<file path="src/rtl/saci_master_serializer.sv">
// SACI bus-side master: serialises a parallel register request onto saciCmd, then
// captures and checks the saciRsp frame and returns the result with a 4-phase ack.
module saci_master_serializer #(
  parameter int CLK_DIV   = 4,
  parameter int NUM_CHIPS = 4,
  parameter int TIMEOUT   = 1024,
  localparam int CHIP_W   = (NUM_CHIPS > 1) ? $clog2(NUM_CHIPS) : 1
) (
  input  logic                 CLK,
  input  logic                 rstL,
  input  logic                 req,
  input  logic [CHIP_W-1:0]    chip,
  input  logic                 op,
  input  logic [6:0]           cmd,
  input  logic [11:0]          addr,
  input  logic [31:0]          wrData,
  output logic                 ack,
  output logic                 fail,
  output logic [31:0]          rdData,
  output logic                 saciClk,
  output logic [NUM_CHIPS-1:0] saciSelL,
  output logic                 saciCmd,
  input  logic                 saciRsp
);

  localparam int DIV_W = $clog2(CLK_DIV);
  localparam int TO_W  = $clog2(TIMEOUT + 1);

  typedef enum logic [2:0] {IDLE, SHIFT_OUT, WAIT_RSP, SHIFT_IN, DONE} stateT;

  stateT                state;
  stateT                nextState;
  logic [DIV_W-1:0]     divCnt;
  logic                 tick;
  logic                 fallTick;
  logic                 riseTick;
  logic [51:0]          cmdShift;
  logic [5:0]           bitsLeft;
  logic [50:0]          rspShift;
  logic [5:0]           rspCnt;
  logic [TO_W-1:0]      timeoutCnt;
  logic                 timeoutHit;
  logic                 opLat;
  logic [6:0]           cmdLat;
  logic [11:0]          addrLat;
  logic [CHIP_W-1:0]    chipLat;
  logic [CHIP_W-1:0]    selChip;
  logic [51:0]          rspWord;
  logic [NUM_CHIPS-1:0] selNext;
  logic                 ackNext;

  assign tick       = (divCnt == DIV_W'(CLK_DIV - 1));
  assign fallTick   = tick & saciClk;
  assign riseTick   = tick & ~saciClk;
  assign rspWord    = {rspShift, saciRsp};
  assign timeoutHit = (timeoutCnt == TO_W'(TIMEOUT - 1));

  // saciClk runs continuously, independent of any transaction
  always_ff @(posedge CLK or negedge rstL) begin
    if (!rstL) begin
      divCnt  <= '0;
      saciClk <= 1'b0;
    end else if (tick) begin
      divCnt  <= '0;
      saciClk <= ~saciClk;
    end else begin
      divCnt  <= divCnt + 1'b1;
    end
  end

  always_ff @(posedge CLK or negedge rstL) begin
    if (!rstL) state <= IDLE;
    else       state <= nextState;
  end

  always_comb begin
    nextState = state;
    case (state)
      IDLE:      if (fallTick && req && !ack) nextState = SHIFT_OUT;
      SHIFT_OUT: if (fallTick && bitsLeft == 6'd0) nextState = WAIT_RSP;
      WAIT_RSP: begin
        if (riseTick) begin
          if (saciRsp)         nextState = SHIFT_IN;
          else if (timeoutHit) nextState = DONE;
        end
      end
      SHIFT_IN:  if (riseTick && rspCnt == 6'd1) nextState = DONE;
      DONE:      if (!req) nextState = IDLE;
      default:   nextState = IDLE;
    endcase
  end

  // Selects and ack are decoded from the next state and registered, so they are glitch-free
  always_comb begin
    selChip = (state == IDLE) ? chip : chipLat;
    selNext = '1;
    ackNext = (nextState == DONE);
    if (nextState inside {SHIFT_OUT, WAIT_RSP, SHIFT_IN}) begin
      for (int i = 0; i < NUM_CHIPS; i++) begin
        if (selChip == CHIP_W'(i)) selNext[i] = 1'b0;
      end
    end
  end

  always_ff @(posedge CLK or negedge rstL) begin
    if (!rstL) begin
      saciSelL   <= '1;
      saciCmd    <= 1'b0;
      ack        <= 1'b0;
      fail       <= 1'b0;
      rdData     <= '0;
      cmdShift   <= '0;
      bitsLeft   <= '0;
      rspShift   <= '0;
      rspCnt     <= '0;
      timeoutCnt <= '0;
      opLat      <= 1'b0;
      cmdLat     <= '0;
      addrLat    <= '0;
      chipLat    <= '0;
    end else begin
      saciSelL <= selNext;
      ack      <= ackNext;
      case (state)
        IDLE: begin
          if (fallTick && req && !ack) begin
            opLat    <= op;
            cmdLat   <= cmd;
            addrLat  <= addr;
            chipLat  <= chip;
            cmdShift <= {op, cmd, addr, wrData};
            bitsLeft <= op ? 6'd52 : 6'd20;
            saciCmd  <= 1'b1;
          end
        end
        SHIFT_OUT: begin
          if (fallTick) begin
            if (bitsLeft != 6'd0) begin
              saciCmd  <= cmdShift[51];
              cmdShift <= {cmdShift[50:0], 1'b0};
              bitsLeft <= bitsLeft - 1'b1;
            end else begin
              saciCmd    <= 1'b0;
              timeoutCnt <= '0;
            end
          end
        end
        WAIT_RSP: begin
          if (riseTick) begin
            if (saciRsp) begin
              rspCnt <= 6'd52;
            end else begin
              timeoutCnt <= timeoutCnt + 1'b1;
              if (timeoutHit) fail <= 1'b1;
            end
          end
        end
        SHIFT_IN: begin
          if (riseTick) begin
            rspShift <= rspWord[50:0];
            rspCnt   <= rspCnt - 1'b1;
            if (rspCnt == 6'd1) begin
              rdData <= rspWord[31:0];
              fail   <= (rspWord[51:32] != {opLat, cmdLat, addrLat});
            end
          end
        end
        DONE: begin
          if (!req) fail <= 1'b0;
        end
        default: ;
      endcase
    end
  end

endmodule

</file>
<file path="config.mk">
export PLATFORM = ihp-sg13g2
export DESIGN_NAME = saci_master_serializer
export DESIGN_NICKNAME = d
export VERILOG_FILES = /design/src/rtl/saci_master_serializer.sv
export SDC_FILE = /design/constraint.sdc
export NUM_CORES = 1
export LEC_CHECK = 0
export BUFFER_PORTS_ARGS = -buffer_cell sg13g2_buf_2
export CELL_PAD_IN_SITES_DETAIL_PLACEMENT = 0
export CELL_PAD_IN_SITES_GLOBAL_PLACEMENT = 2
export CORE_AREA = 18 18 210 213
export DETAILED_ROUTE_END_ITERATION = 10
export DIE_AREA = 0 0 228 231
export GPL_TIMING_DRIVEN = 0
export HOLD_SLACK_MARGIN = 0.15
export PLACE_DENSITY_LB_ADDON = 0.05
export SYNTH_ARGS = -nofsm -noshare
export SYNTH_HDL_FRONTEND = slang
export SYNTH_SLANG_ARGS = --single-unit
</file>
<file path="constraint.sdc">
create_clock -name CLK -period 1.76 [get_ports CLK]
set_input_delay 0.088 -clock CLK [delete_from_list [all_inputs] [get_ports CLK]]
set_output_delay 0.088 -clock CLK [all_outputs]
set_load 0.01 [all_outputs]
</file>
==> flow_summary_export.csv <==
group,metric,value,unit
final_layout,fin_nets,959,
critical_path,start_kind,"register",
floorplanning,nWellTaps,0,
routing,first_pass_iters,4,
synth,synth_nets,690,
grt,grt_usage,6.85,%
grt,grt-ovfl-total,0,
timing,min_period,1650,ps
critical_path,cp_max_fo,8,
clocking,htree_levels,5,
place,dpl.hpwl,20.4,mm
clocking,cts_buffers,49,
synth,yosysWarnings,1,
routing,vias_per_cell,6.01,
timing,tightest_slew,311,ps
grt,first_global_vias,6148,
critical_path,critPathKind,"reg -> reg",
place,portBuffers,97,
power,irDropWorstVdd,8.73,mV
critical_path,timing.rr.start,"bitsLeft[0]",
floorplanning,die-area,52700,µm²
timing,hold_viol,0,
clocking,cts-root-buf,"buf_8",
synth,synthCells,632,
timing,fin_ws,106,ps
timing,skew,6.44,ps
synth,synth-seq-area-share,60.5,%
routing,via_count,5400,
critical_path,cp-end-kind,"register",
critical_path,arrival,1900,ps
routing,routed.top_layer,"Metal4",
flow_run,cap_violations,0,
synth,ys_ff_latch,192,
place,dp_cells,787,
routing,first_iter_violations,201,
power,p_leak,1260,nW
timing,post-route-period-util,94.0,%
final_layout,drive_gt1_share,21.0,%
grt,grt_max_degree,17,
clocking,cts.clk_slew.worst_paths,30,ps
final_layout,post-route-util,52.6,%
synth,syn_area,15500,µm²
synth,syn_area_per_cell,24.6,µm²
min_path,hold_path_class,"in -> async",
routing,drt-metal2-wl,13.9,mm
timing,finalSetupTns,0,ps
final_layout,fill_cells,1904,
critical_path,crit_path_start,"bitsLeft[0]",
timing,fmax,0.605,GHz
timing,slew_violations,0,
timing,slew_headroom,87.6,%
floorplanning,core,36900,µm²
power,p_per_area,525,nW/µm²
final_layout,fin_cells,899,
floorplanning,die_width,228,µm
routing,metal4WireLength,123,µm
routing,drc_errors,0,
place,place_ws,-372,ps
grt,grt_antenna_before_repair,0,
place,place_congestion,0.495,
final_layout,final_cell_mix,"202 x mux2_1, 192 x dfrbpq_1, 118 x buf_2",
critical_path,r2r_end,"cmdShift[47]",
floorplanning,fp.dieH,231,µm
floorplanning,ioPinCount,98,
routing,ant_nets,0,
status,status,"complete, but fails checks",
timing,drv_fanout,1,
timing,report.final.setup_viol,0,
critical_path,cp.required,2010,ps
critical_path,r2r_setup_slack,110,ps
grt,grt_pass1_wl,42.1,mm
clocking,cts_tree,"done",
clocking,insertion_delay,370,ps
floorplanning,floorplan.initialDensity,42.1,%
routing,post_drt_wl_per_cell,29.7,µm
critical_path,rr_worst_depth,12,
floorplanning,num_rows,51,
synth,synthDistinctLibCells,32,
synth,ys.flop_type,"dfrbpq_1",
clocking,clockBufferDepth,3,
final_layout,n_antenna_cell,0,
status,violations,"max-fanout violations",
routing,routed_wl,26.7,mm
final_layout,syn_to_final_growth,24.9,%
routing,dr_wl_metal3,12.7,mm
clocking,clock-sinks,192,
timing,rsz0062_at_grt,"no",
final_layout,final_common_cell,"mux2_1",
power,power,10.2,mW
synth_stat cells, drive strengths merged (6+ instances only):
cell / n / area, µm²
buf: 39 / 512
o21ai: 32 / 290
dfrbpq: 192 / 9410
inv: 13 / 70.8
a21oi: 13 / 118
mux2: 205 / 3720
nor4: 7 / 98.0
nor2: 26 / 189
nand2: 19 / 138
xor2: 9 / 131
nor2b: 6 / 54.4
and2: 10 / 90.7
nand3: 11 / 99.8
xnor2: 18 / 261
worst max-delay path: stages (launching register included):
cell	delay [ps]
dfrbpq_1	170
buf_4	80
or4_1	180
buf_2	100
or3_1	130
buf_2	110
o21ai_1	100
buf_4	130
buf_16	80
buf_8	90
buf_16	80
buf_4	110
mux2_1	170
what timing repair did:
action                                  4_1_cts  5_1_grt
pin swaps                                     1        1
endpoints found under the hold margin        84        0
endpoints found under the setup margin       34       84
gates cloned                                  0        0
setup buffers                                 2        3
hold buffers                                 58        0
resized for setup                            10       10
sequential cells by signal, summed over array words and instances (netlist names):
register	flops
saciCmd	1
cmdLat	7
divCnt	2
opLat	1
saciClk	1
rspCnt	6
ack	1
cmdShift	52
state	2
rspShift	51
saciSelL	4
bitsLeft	6
addrLat	12
chipLat	2
timeoutCnt	11
rdData	32
fail	1
routing by layer:
metal | track usage [%] | vias up
Metal2 | 16.0 | 2455
Metal3 | 11.8 | 35
Metal5 | 0 | -
Metal1 | - | 2910
Metal4 | 0 | 0
metrics by stage:
| stage | hold WS, ps | instance area (µm²) |
|---|---|---|
| after global placement | 260 | 16400 |
| final | 236 | 19400 |
| after detailed placement | 257 | 16800 |
| after CTS | 234 | 19400 |
| after global routing | 231 | 19400 |
| after floorplan | 185 | 15500 |
worst max path at each step:
stage,end,depth (start not counted)
finish,cmdShift[47],12
global route,cmdShift[49],12
CTS,cmdShift[49],11
detailed placement,cmdShift[39],9
global placement,rdData[15],1
floorplan,cmdShift[25],10
where the power goes:
group	internal (mW)	total, mW	switching [mW]
logic	0.166	0.284	0.118
clock network	2.70	3.99	1.30
registers	5.90	5.92	0.0163
total	8.76	10.2	1.43
cell families (layout without fill, tap and decap cells):
logic type	after synthesis	after routing	synth area share (%)
flip-flops	192	192	60.5
AND/OR/NAND/NOR	106	106	6.26
XOR/XNOR	27	27	2.52
multiplexers	205	205	24.0
buffers and inverters	52	319	3.75
AO/OA/AOI/OAI	50	50	3.02
area by class of cell:
| cell class | count | area (µm²) | share of cell area (%) |
|---|---|---|---|
| Buffer | 39 | 513 | 2.64 |
| Clock buffer | 49 | 1500 | 7.74 |
| Inverter | 13 | 70.8 | 0.364 |
| Multi-Input combinational cell | 388 | 5560 | 28.6 |
| Sequential cell | 192 | 9410 | 48.4 |
| Timing Repair Buffer | 218 | 2370 | 12.2 |
No activity file was read; power rests on OpenSTA's default activity.
